File: config.mk
export PLATFORM = ihp-sg13g2
export DESIGN_NAME = gf_inv_8_shared_pipe
export DESIGN_NICKNAME = d
export VERILOG_FILES = /design/src/rtl/gf_inv_8_shared_pipe_pkg.sv /design/src/rtl/gf_inv_8_shared_lane.sv /design/src/rtl/gf_inv_8_shared_pipe.sv
export SDC_FILE = /design/constraint.sdc
export NUM_CORES = 2
export LEC_CHECK = 0
export BUFFER_PORTS_ARGS = -buffer_cell sg13g2_buf_1
export CORE_MARGIN = 17
export CORE_UTILIZATION = 65
export CTS_CLUSTER_SIZE = 4
export DETAILED_ROUTE_END_ITERATION = 12
export GPL_TIMING_DRIVEN = 0
export PLACE_DENSITY = 0.86
export SYNTH_ARGS = -nofsm -noshare
export SYNTH_HDL_FRONTEND = slang
export SYNTH_HIERARCHICAL = 1
export SYNTH_SLANG_ARGS = --single-unit
File: constraint.sdc
create_clock -name clk -period 3.25 [get_ports clk]
set_input_delay 0.325 -clock clk [delete_from_list [all_inputs] [get_ports clk]]
set_output_delay 0.325 -clock clk [all_outputs]
set_load 0.02 [all_outputs]
File: src/rtl/gf_inv_8_shared_pipe_pkg.sv
// Shared types, constants and GF((2^4)^2) normal-basis helpers for the masked byte inverter.
// Element layout: byte {hi, lo} is hi*Y^16 + lo*Y; nibbles and pairs follow the same high/low split.
package gf_inv_8_shared_pipe_pkg;

    localparam int unsigned SHARES       = 3;
    localparam int unsigned NIB_W        = 4;
    localparam int unsigned BYTE_W       = 8;
    localparam int unsigned RND_PER_LANE = 16;

    typedef logic [NIB_W-1:0] nib_t;

    typedef struct packed {
        nib_t s1;
        nib_t s2;
        nib_t s3;
    } nib3_t;

    typedef struct packed {
        nib3_t hi;
        nib3_t lo;
        nib_t  sq_a;
        nib_t  sq_b;
        nib3_t mul;
        nib_t  r12;
    } stage1_t;

    typedef struct packed {
        nib3_t hi;
        nib3_t lo;
        nib3_t inv;
        nib_t  r34;
    } stage2_t;

    function automatic int unsigned latency(int unsigned out_reg);
        return 2 + out_reg;
    endfunction

    function automatic logic [1:0] gf_mul_2(logic [1:0] x, logic [1:0] y);
        logic e;
        e = (x[1] ^ x[0]) & (y[1] ^ y[0]);
        return {(x[1] & y[1]) ^ e, (x[0] & y[0]) ^ e};
    endfunction

    // Scale by N = w^2 and by w in GF(2^2).
    function automatic logic [1:0] gf_scl_n_2(logic [1:0] x);
        return {x[0], x[1] ^ x[0]};
    endfunction

    function automatic logic [1:0] gf_scl_w_2(logic [1:0] x);
        return {x[1] ^ x[0], x[1]};
    endfunction

    function automatic nib_t gf_muls_4(nib_t x, nib_t y);
        logic [1:0] e;
        e = gf_scl_n_2(gf_mul_2(x[3:2] ^ x[1:0], y[3:2] ^ y[1:0]));
        return {gf_mul_2(x[3:2], y[3:2]) ^ e, gf_mul_2(x[1:0], y[1:0]) ^ e};
    endfunction

    // nu * x^2 with nu = w*Z; squaring in GF(2^2) is a bit swap.
    function automatic nib_t gf_sq_scl_4(nib_t x);
        logic [1:0] ab;
        ab = x[3:2] ^ x[1:0];
        return {ab[0], ab[1], gf_scl_w_2({x[0], x[1]})};
    endfunction

    function automatic nib_t gf_inv_4(nib_t x);
        nib_t x2, x4, x8;
        x2 = gf_muls_4(x, x);
        x4 = gf_muls_4(x2, x2);
        x8 = gf_muls_4(x4, x4);
        return gf_muls_4(gf_muls_4(x2, x4), x8);
    endfunction

    // Three-share product: each output share omits one input share index.
    function automatic nib3_t gf_muls_4_shared(nib3_t a, nib3_t b);
        nib3_t q;
        q.s1 = gf_muls_4(a.s2, b.s2) ^ gf_muls_4(a.s2, b.s3) ^ gf_muls_4(a.s3, b.s2);
        q.s2 = gf_muls_4(a.s3, b.s3) ^ gf_muls_4(a.s1, b.s3) ^ gf_muls_4(a.s3, b.s1);
        q.s3 = gf_muls_4(a.s1, b.s1) ^ gf_muls_4(a.s1, b.s2) ^ gf_muls_4(a.s2, b.s1);
        return q;
    endfunction

    // x^-1 = x^14 = x^2 * x^4 * x^8; squaring is linear so it runs per share.
    function automatic nib3_t gf_inv_4_shared(nib3_t x);
        nib3_t x2, x4, x8;
        x2 = {gf_muls_4(x.s1, x.s1), gf_muls_4(x.s2, x.s2), gf_muls_4(x.s3, x.s3)};
        x4 = {gf_muls_4(x2.s1, x2.s1), gf_muls_4(x2.s2, x2.s2), gf_muls_4(x2.s3, x2.s3)};
        x8 = {gf_muls_4(x4.s1, x4.s1), gf_muls_4(x4.s2, x4.s2), gf_muls_4(x4.s3, x4.s3)};
        return gf_muls_4_shared(gf_muls_4_shared(x2, x4), x8);
    endfunction

    // Unmasked reference inversion.
    function automatic logic [7:0] gf_inv_8(logic [7:0] x);
        nib_t d;
        d = gf_inv_4(gf_sq_scl_4(x[7:4] ^ x[3:0]) ^ gf_muls_4(x[7:4], x[3:0]));
        return {gf_muls_4(d, x[3:0]), gf_muls_4(d, x[7:4])};
    endfunction

endpackage

File: src/rtl/gf_inv_8_shared_lane.sv
// One byte lane of the masked inverter: two register stages, remasking with per-lane randomness.
module gf_inv_8_shared_lane
    import gf_inv_8_shared_pipe_pkg::*;
(
    input  logic        clk,
    input  logic        rst,
    input  logic        en,
    input  logic        clr,
    input  logic [7:0]  sh1_in,
    input  logic [7:0]  sh2_in,
    input  logic [7:0]  sh3_in,
    input  logic [15:0] rnd,
    output logic [7:0]  sh1_out,
    output logic [7:0]  sh2_out,
    output logic [7:0]  sh3_out
);

    nib3_t   hi_in, lo_in, m, c, d, dd, oh, ol;
    stage1_t s1_d, s1_q;
    stage2_t s2_d, s2_q;

    // Stage 1: norm terms; share 3's square is folded into share 2.
    always_comb begin
        hi_in = {sh1_in[7:4], sh2_in[7:4], sh3_in[7:4]};
        lo_in = {sh1_in[3:0], sh2_in[3:0], sh3_in[3:0]};
        m     = gf_muls_4_shared(hi_in, lo_in);
        s1_d          = '0;
        s1_d.hi       = hi_in;
        s1_d.lo       = lo_in;
        s1_d.sq_a     = gf_sq_scl_4(hi_in.s1 ^ lo_in.s1);
        s1_d.sq_b     = gf_sq_scl_4(hi_in.s2 ^ lo_in.s2 ^ hi_in.s3 ^ lo_in.s3);
        s1_d.mul.s1   = m.s1;
        s1_d.mul.s2   = m.s2 ^ rnd[3:0];
        s1_d.mul.s3   = m.s3 ^ rnd[7:4];
        s1_d.r12      = rnd[3:0] ^ rnd[7:4];
    end

    // Stage 2: the r1^r2 compensation lands on share 1 before the nibble inversion.
    always_comb begin
        c = {s1_q.sq_a ^ s1_q.mul.s1 ^ s1_q.r12, s1_q.sq_b ^ s1_q.mul.s2, s1_q.mul.s3};
        d = gf_inv_4_shared(c);
        s2_d        = '0;
        s2_d.hi     = s1_q.hi;
        s2_d.lo     = s1_q.lo;
        s2_d.inv.s1 = d.s1;
        s2_d.inv.s2 = d.s2 ^ rnd[11:8];
        s2_d.inv.s3 = d.s3 ^ rnd[15:12];
        s2_d.r34    = rnd[11:8] ^ rnd[15:12];
    end

    always_ff @(posedge clk) begin
        if (!rst || clr) begin
            s1_q <= '0;
            s2_q <= '0;
        end else if (en) begin
            s1_q <= s1_d;
            s2_q <= s2_d;
        end
    end

    always_comb begin
        dd = {s2_q.inv.s1 ^ s2_q.r34, s2_q.inv.s2, s2_q.inv.s3};
        oh = gf_muls_4_shared(dd, s2_q.lo);
        ol = gf_muls_4_shared(dd, s2_q.hi);
        sh1_out = {oh.s1, ol.s1};
        sh2_out = {oh.s2, ol.s2};
        sh3_out = {oh.s3, ol.s3};
    end

endmodule

File: src/rtl/gf_inv_8_shared_pipe.sv
// Multi-lane three-share GF(2^8) inverter with valid tracking and optional output register.
module gf_inv_8_shared_pipe
    import gf_inv_8_shared_pipe_pkg::*;
#(
    parameter int unsigned LANES   = 4,
    parameter int unsigned OUT_REG = 0
)(
    input  logic                         clk,
    input  logic                         rst,
    input  logic                         en,
    input  logic                         clr,
    input  logic                         in_valid,
    input  logic [BYTE_W*LANES-1:0]      sh1_in,
    input  logic [BYTE_W*LANES-1:0]      sh2_in,
    input  logic [BYTE_W*LANES-1:0]      sh3_in,
    input  logic [RND_PER_LANE*LANES-1:0] rnd,
    output logic                         out_valid,
    output logic [BYTE_W*LANES-1:0]      sh1_out,
    output logic [BYTE_W*LANES-1:0]      sh2_out,
    output logic [BYTE_W*LANES-1:0]      sh3_out
);

    localparam int unsigned LAT = latency(OUT_REG);
    localparam int unsigned W   = BYTE_W * LANES;

    logic [LAT-1:0] valid_q;
    logic [W-1:0]   lane_sh1, lane_sh2, lane_sh3;

    always_ff @(posedge clk) begin
        if (!rst || clr) begin
            valid_q <= '0;
        end else if (en) begin
            valid_q <= {valid_q[LAT-2:0], in_valid};
        end
    end

    assign out_valid = valid_q[LAT-1];

    for (genvar k = 0; k < LANES; k++) begin : g_lane
        gf_inv_8_shared_lane u_lane (
            .clk     (clk),
            .rst     (rst),
            .en      (en),
            .clr     (clr),
            .sh1_in  (sh1_in[BYTE_W*k +: BYTE_W]),
            .sh2_in  (sh2_in[BYTE_W*k +: BYTE_W]),
            .sh3_in  (sh3_in[BYTE_W*k +: BYTE_W]),
            .rnd     (rnd[RND_PER_LANE*k +: RND_PER_LANE]),
            .sh1_out (lane_sh1[BYTE_W*k +: BYTE_W]),
            .sh2_out (lane_sh2[BYTE_W*k +: BYTE_W]),
            .sh3_out (lane_sh3[BYTE_W*k +: BYTE_W])
        );
    end

    if (OUT_REG != 0) begin : g_out_reg
        logic [W-1:0] o1_q, o2_q, o3_q;

        always_ff @(posedge clk) begin
            if (!rst || clr) begin
                o1_q <= '0;
                o2_q <= '0;
                o3_q <= '0;
            end else if (en) begin
                o1_q <= lane_sh1;
                o2_q <= lane_sh2;
                o3_q <= lane_sh3;
            end
        end

        assign sh1_out = o1_q;
        assign sh2_out = o2_q;
        assign sh3_out = o3_q;
    end else begin : g_out_comb
        assign sh1_out = lane_sh1;
        assign sh2_out = lane_sh2;
        assign sh3_out = lane_sh3;
    end

endmodule

**After elaboration in Yosys (flattened, before gate mapping)**

Cells that the tools add are included.

- Register bits after elaboration: 354
- Input port bits: 165
- Output and inout bits: 97
- Logic and storage cells: 4,327

- Bitwise operators: 4,236
- Reductions and logical operators: 2

Operators with widths:

| operator | count |
|---|---|
| $xor 1x1->1 | 1,880 |
| $and 1x1->1 | 1,620 |
| $xor 2x2->2 | 560 |
| $xor 4x4->4 | 176 |
| $logic_not 1->1 | 1 |
| $logic_or 1x1->1 | 1 |

**Longest topological paths before layout**

- Word-level depth: 29
- Depth in mapped cells: 19
- Depth with buffers taken out: 13

**Modules after synthesis**

Netlist, hierarchy kept.

Modules (own cells, without submodules):

| module | times used | cells an instance | area an instance (um^2) | sequential area each (um^2) |
|---|---|---|---|---|
| gf_inv_8_shared_lane | 4 | 1,913 | 23,195.4 | 4,311.0 |
| gf_inv_8_shared_pipe | 1 | 10 | 165.1 | 98.0 |

**Least setup slack after synthesis**

Ideal clock, no wire load.

- Kind: reg2reg
- From: reg g_lane[0].u_lane/s1_q[0] (netlist bit)
- To: reg g_lane[0].u_lane.s2_q, in the netlist g_lane[0].u_lane/dd[3]
- Setup time: 0.126 ns
- Arrival: 2.296 ns
- Data required time: 3.124 ns
- Slack: 0.828 ns
- Stages on the path, launching flop included: 18
- Buffers on the path: 4
- Clock period less this slack: 2.422 ns
- Cells stage by stage: dfrbpq_1 > xnor2_1 > xor2_1 > buf_1 > xnor2_1 > buf_1 > xnor2_1 > buf_1 > nand2_1 > xor2_1 > xor2_1 > buf_2 > xnor2_1 > mux2_1 > a221oi_1 > xnor2_1 > mux2_1 > a21oi_1

- Word-level cells in the longest chain between the ends: 25
- Elaborated cells on any way between the ends: 98
- Those cells by class: bitwise: 98

Ends and longest elaborated chain:

| what | line | RTL |
|---|---|---|
| from (decl) | gf_inv_8_shared_lane.sv:19 | `stage1_t s1_d, s1_q;` |
| from (signal assigned) | gf_inv_8_shared_lane.sv:53 | `s1_q <= '0;` |
| from (signal assigned) | gf_inv_8_shared_lane.sv:56 | `s1_q <= s1_d;` |
| $xor 4x4->4 * | gf_inv_8_shared_lane.sv:40 | `c = {s1_q.sq_a ^ s1_q.mul.s1 ^ s1_q.r12, s1_q.sq_b ^ s1_q.mul.s2, s1_q.mul.s3};` |
| $xor 2x2->2 | gf_inv_8_shared_pipe_pkg.sv:55 | `e = gf_scl_n_2(gf_mul_2(x[3:2] ^ x[1:0], y[3:2] ^ y[1:0]));` |
| $xor 1x1->1 | gf_inv_8_shared_pipe_pkg.sv:40 | `e = (x[1] ^ x[0]) & (y[1] ^ y[0]);` |
| $xor 1x1->1 | gf_inv_8_shared_pipe_pkg.sv:41 | `return {(x[1] & y[1]) ^ e, (x[0] & y[0]) ^ e};` |
| $xor 1x1->1 | gf_inv_8_shared_pipe_pkg.sv:46 | `return {x[0], x[1] ^ x[0]};` |
| $xor 2x2->2 | gf_inv_8_shared_pipe_pkg.sv:56 | `return {gf_mul_2(x[3:2], y[3:2]) ^ e, gf_mul_2(x[1:0], y[1:0]) ^ e};` |
| $xor 2x2->2 | gf_inv_8_shared_pipe_pkg.sv:55 |  |
| $xor 1x1->1 | gf_inv_8_shared_pipe_pkg.sv:40 |  |
| [9 not listed] | n/a |  |
| $xor 4x4->4 | gf_inv_8_shared_pipe_pkg.sv:78 | `q.s2 = gf_muls_4(a.s3, b.s3) ^ gf_muls_4(a.s1, b.s3) ^ gf_muls_4(a.s3, b.s1);` |
| $xor 2x2->2 | gf_inv_8_shared_pipe_pkg.sv:55 |  |
| $xor 1x1->1 | gf_inv_8_shared_pipe_pkg.sv:40 |  |
| $and 1x1->1 | gf_inv_8_shared_pipe_pkg.sv:40 |  |
| $xor 1x1->1 | gf_inv_8_shared_pipe_pkg.sv:41 |  |
| $xor 2x2->2 | gf_inv_8_shared_pipe_pkg.sv:56 |  |
| $xor 4x4->4 * | gf_inv_8_shared_pipe_pkg.sv:79 | `q.s3 = gf_muls_4(a.s1, b.s1) ^ gf_muls_4(a.s1, b.s2) ^ gf_muls_4(a.s2, b.s1);` |
| $xor 4x4->4 * | gf_inv_8_shared_lane.sv:47 | `s2_d.inv.s3 = d.s3 ^ rnd[15:12];` |
| to (signal assigned) | gf_inv_8_shared_lane.sv:54 | `s2_q <= '0;` |
| to (signal assigned) | gf_inv_8_shared_lane.sv:57 | `s2_q <= s2_d;` |
| to (decl) | gf_inv_8_shared_lane.sv:20 | `stage2_t s2_d, s2_q;` |

Mark *: on every way between the ends. The rest lies on a longest branch, timed or not.
A chain may end at the register's enable or synchronous reset.

**Worst setup path in the final report**

- From: reg g_lane[2].u_lane/s1_q[15] (netlist bit)
- To: reg g_lane[2].u_lane.s2_q, in the netlist g_lane[2].u_lane/dd[3]

- Word-level cells in the longest chain between the ends: 26
- Elaborated cells on any way between the ends: 99
- Those cells by class: bitwise: 99

Ends and longest elaborated chain:

| what | line |
|---|---|
| from (decl) | gf_inv_8_shared_lane.sv:19 |
| from (signal assigned) | gf_inv_8_shared_lane.sv:53 |
| from (signal assigned) | gf_inv_8_shared_lane.sv:56 |
| $xor 4x4->4 * (2 in a row) | gf_inv_8_shared_lane.sv:40 |
| $xor 2x2->2 | gf_inv_8_shared_pipe_pkg.sv:55 |
| $xor 1x1->1 | gf_inv_8_shared_pipe_pkg.sv:40 |
| $xor 1x1->1 | gf_inv_8_shared_pipe_pkg.sv:41 |
| $xor 1x1->1 | gf_inv_8_shared_pipe_pkg.sv:46 |
| $xor 2x2->2 | gf_inv_8_shared_pipe_pkg.sv:56 |
| $xor 2x2->2 | gf_inv_8_shared_pipe_pkg.sv:55 |
| $xor 1x1->1 | gf_inv_8_shared_pipe_pkg.sv:40 |
| [9 not listed] | n/a |
| $xor 4x4->4 | gf_inv_8_shared_pipe_pkg.sv:78 |
| $xor 2x2->2 | gf_inv_8_shared_pipe_pkg.sv:55 |
| $xor 1x1->1 | gf_inv_8_shared_pipe_pkg.sv:40 |
| $and 1x1->1 | gf_inv_8_shared_pipe_pkg.sv:40 |
| $xor 1x1->1 | gf_inv_8_shared_pipe_pkg.sv:41 |
| $xor 2x2->2 | gf_inv_8_shared_pipe_pkg.sv:56 |
| $xor 4x4->4 * | gf_inv_8_shared_pipe_pkg.sv:79 |
| $xor 4x4->4 * | gf_inv_8_shared_lane.sv:47 |
| to (signal assigned) | gf_inv_8_shared_lane.sv:54 |
| to (signal assigned) | gf_inv_8_shared_lane.sv:57 |
| to (decl) | gf_inv_8_shared_lane.sv:20 |

Marked as above.

==> flow_summary.ini <==
[detailed_routing]
drc_errors = 0
dr.first_iter.drc_count = 6457
vias = 60690
avgViaCountPerCell = 6.79
ant_nets = 0
avgRoutedWirePerCell_um = 28.9
drt_pass1_iterations = 5
drt-total-wl_um = 258000

[power_and_ir_drop]
power_density_nw_per_um2 = 331
ir_drop_mv = 13.1
leakagePower_nw = 2840

[worst_setup_path]
critPathRequiredTime_ns = 3.46
rr_endpoint = g_lane[2].u_lane/dd[3]
crit_arrival_ns = 3.39
path_common_cell = xnor2_1
reg2reg_depth = 17
worst-path-max-fanout = 8
reg2reg_from = g_lane[2].u_lane/s1_q[15]
critPathMaxStageDelay_ns = 0.42
worstSetupEndpointType = flip-flop
path_buf_inv = 5
slowest_stage = nor4_2
crit_family = XOR/XNOR gates
cp.depth = 17
path_cells = xnor2_1, xor2_1, buf_2, buf_4, xnor2_1, buf_2, buf_2, xnor2_1, a221oi_1, buf_1, nor4_2, xnor2_1, mux2_1, a221oi_1, xnor2_1, mux2_1, a21oi_1
path_class = reg -> reg
rrSetupSlack_ns = 0.07
start_kind = flip-flop

[logic_synthesis]
yosysUniqueCellTypes = 35
synth_area_leader_cell = dfrbpq_1
netlist_instances = 7662
seq_area_frac_synth_pct = 18.7
ys_warn_count = 7
syn-cell-area_um2 = 93000
synth_top_area_share_pct = 18.7
synth_commonest_cells = 1168 x xnor2_1, 966 x nand2_1, 732 x buf_1
synth_seq_cells = 354
synth_most_common_cell = xnor2_1
synth_flop_cell = dfrbpq_1
syn-mean-instance-area_um2 = 12.1
synth_area_leaders = dfrbpq_1 19%, xnor2_1 18%, xor2_1 8.5%

[clock_network]
path_clk_slew_ns = 0.02
cts_tree = built
cts.sinks = 354
clkLatencyLatePin_ns = 0.34
cts_max_level = 4
cts_buffers = 106
cts-root-buf = buf_16
cts_hold_buf = 0
clk_path_buf_depth = 3

[finish]
nFillCells = 6408
drive_gt1_share_pct = 5.14
area_growth_pct = 15.0
seqCellArea_um2 = 17300
multi_input_area_um2 = 67700
num_antenna_cells = 0
nNetsFinal = 9101

[die]
ios = 262
die_area_um2 = 170000
die_h_um = 412
start_util_pct = 65.8
row_count = 99
tap_cells = 0
die_x_um = 412
core_um2 = 141000

[grt]
antenna_found_initial = 0
grtUsageTotal_pct = 18.9
grt_first_pass_wirelength_um = 388000
grt_max_degree = 17
grt_pass1_vias = 54903
grt.overflow.total = 0

[worst_hold_path]
hold_path.class = in -> reg
min_to = valid_q[0]
holdCritStartpoint = in_valid
hold_path_depth = 3

[timing]
fin_crit_sh_pct = 97.7
slew_violations = 0
skew_ns = 0.0124
worst_hold_slack_ns = 0.157
min_period_ns = 3.18
slew_headroom_pct = 81.1
tightest_slew_ns = 0.474
fmax_mhz = 315
hold_viol = 0
timing.final.ws_setup_ns = 0.0743
drv_fanout = 1
setup_viol = 0

[place]
port_buffers = 177
dp_slack_ns = -0.306
dp_hpwl_um = 205000
place_congestion = 0.560

[run_status]
status = complete, but fails checks
violations = fanout limit

[flow_run]
maxCapViolCount = 0
-- power by group --
group	switching [mW]	internal, mW
clock	1.93	5.03
combinational	12.8	9.19
sequential	0.110	6.34
total	14.8	20.5
-- layer usage --
| metal | wire [um] | part of all wire (%) | vias to the layer above | global-route usage, % |
|---|---|---|---|---|
| Metal1 | - | - | 28065 | - |
| Metal2 | 116000 | 45 | 27574 | 47.2 |
| Metal3 | 105000 | 41 | 4873 | 27.2 |
| Metal4 | 36100 | 14 | 178 | 3.23 |
| Metal5 | 1420 | 0.55 | - | 0.133 |
-- final cells by class --
| type | count | share of cell area, % |
|---|---|---|
| clock buffer | 113 | 4.80 |
| timing repair buffer | 817 | 5.76 |
| inverter | 72 | 0.367 |
| multi-input combinational | 6295 | 63.4 |
| buffer | 936 | 7.08 |
| sequential | 354 | 16.2 |
| clock inverter | 1 | 0.00679 |
| tie | 354 | 2.40 |
-- flip-flops by register name, summed over array words and instances, names as in the netlist --
name	flops
g_lane.u_lane/s2_q	128
valid_q	2
g_lane.u_lane/s1_q	176
g_lane.u_lane/dd	32
g_lane.u_lane/c	16
-- repair_timing --
action                     in CTS  in global routing
cloned                          0                  0
setup endpoints to repair      42                 48
hold endpoints to repair        0                  0
resized for setup              16                 97
setup buffers                  27                 53
pin swaps                      24                 62
-- stage by stage --
| stage | total power, mW | cell area, um^2 | utilization [%] | instances | setup TNS (ns) |
|---|---|---|---|---|---|
| after floorplan | 22.1 | 95500 | - | 8011 | 0 |
| after global placement | 25.5 | 96800 | 68.5 | 8188 | 0 |
| after detailed placement | 26.9 | 101000 | 71.3 | 8748 | -4.00 |
| after CTS | 34.2 | 106000 | 75.1 | 8889 | 0 |
| after global routing | 37.1 | 107000 | 75.6 | 8942 | -0.162 |
| final | 35.3 | 107000 | 75.6 | 8942 | 0 |
-- logic make-up after synthesis --
family / Yosys count / synth area share, %
buffers and inverters: 1008 / 8.50
AND/OR/NAND/NOR: 2669 / 23.9
other: 5 / 0.0390
AO/OA/AOI/OAI: 1726 / 18.5
flip-flops: 354 / 18.7
XOR/XNOR: 1712 / 26.7
multiplexers: 188 / 3.68
-- layout by cell type (no fill, tap or decap), types with 68 or more instances in the layout --
cell type and instances:
nand2b_1 195, and2_1 136, mux2_1 184, a21oi_1 518, o21ai_1 652, xnor2_1 1168
nand3_1 208, nor2_1 648, buf_1 1432, buf_2 270, a22oi_1 372, a221oi_1 104
xor2_1 544, dfrbpq_1 354, inv_1 72, nand4_1 68, nand2_1 965, buf_16 113
a21o_1 76, tiehi 354, nor3_1 140
-- worst min-delay path, stage by stage --
cell     delay [ns]
buf_1          0.05
nand2_1        0.03
a21oi_1        0.05
-- worst max path at each step --
stage	slack (ns)	to	startpoint
final	0.07	g_lane[2].u_lane/dd[3]	g_lane[2].u_lane/s1_q[15]
after detailed placement	-0.31	g_lane[0].u_lane/s2_q[13]	g_lane[0].u_lane/s1_q[8]
after global placement	0.26	g_lane[0].u_lane/dd[3]	g_lane[0].u_lane/c[3]
after floorplan	0.83	g_lane[0].u_lane/dd[3]	g_lane[0].u_lane/s1_q[0]
after CTS	0.001	g_lane[1].u_lane/dd[3]	g_lane[1].u_lane/s1_q[2]
after global routing	-0.03	g_lane[2].u_lane/dd[3]	g_lane[2].u_lane/s1_q[15]
No activity file was read; power rests on OpenSTA's default activity.
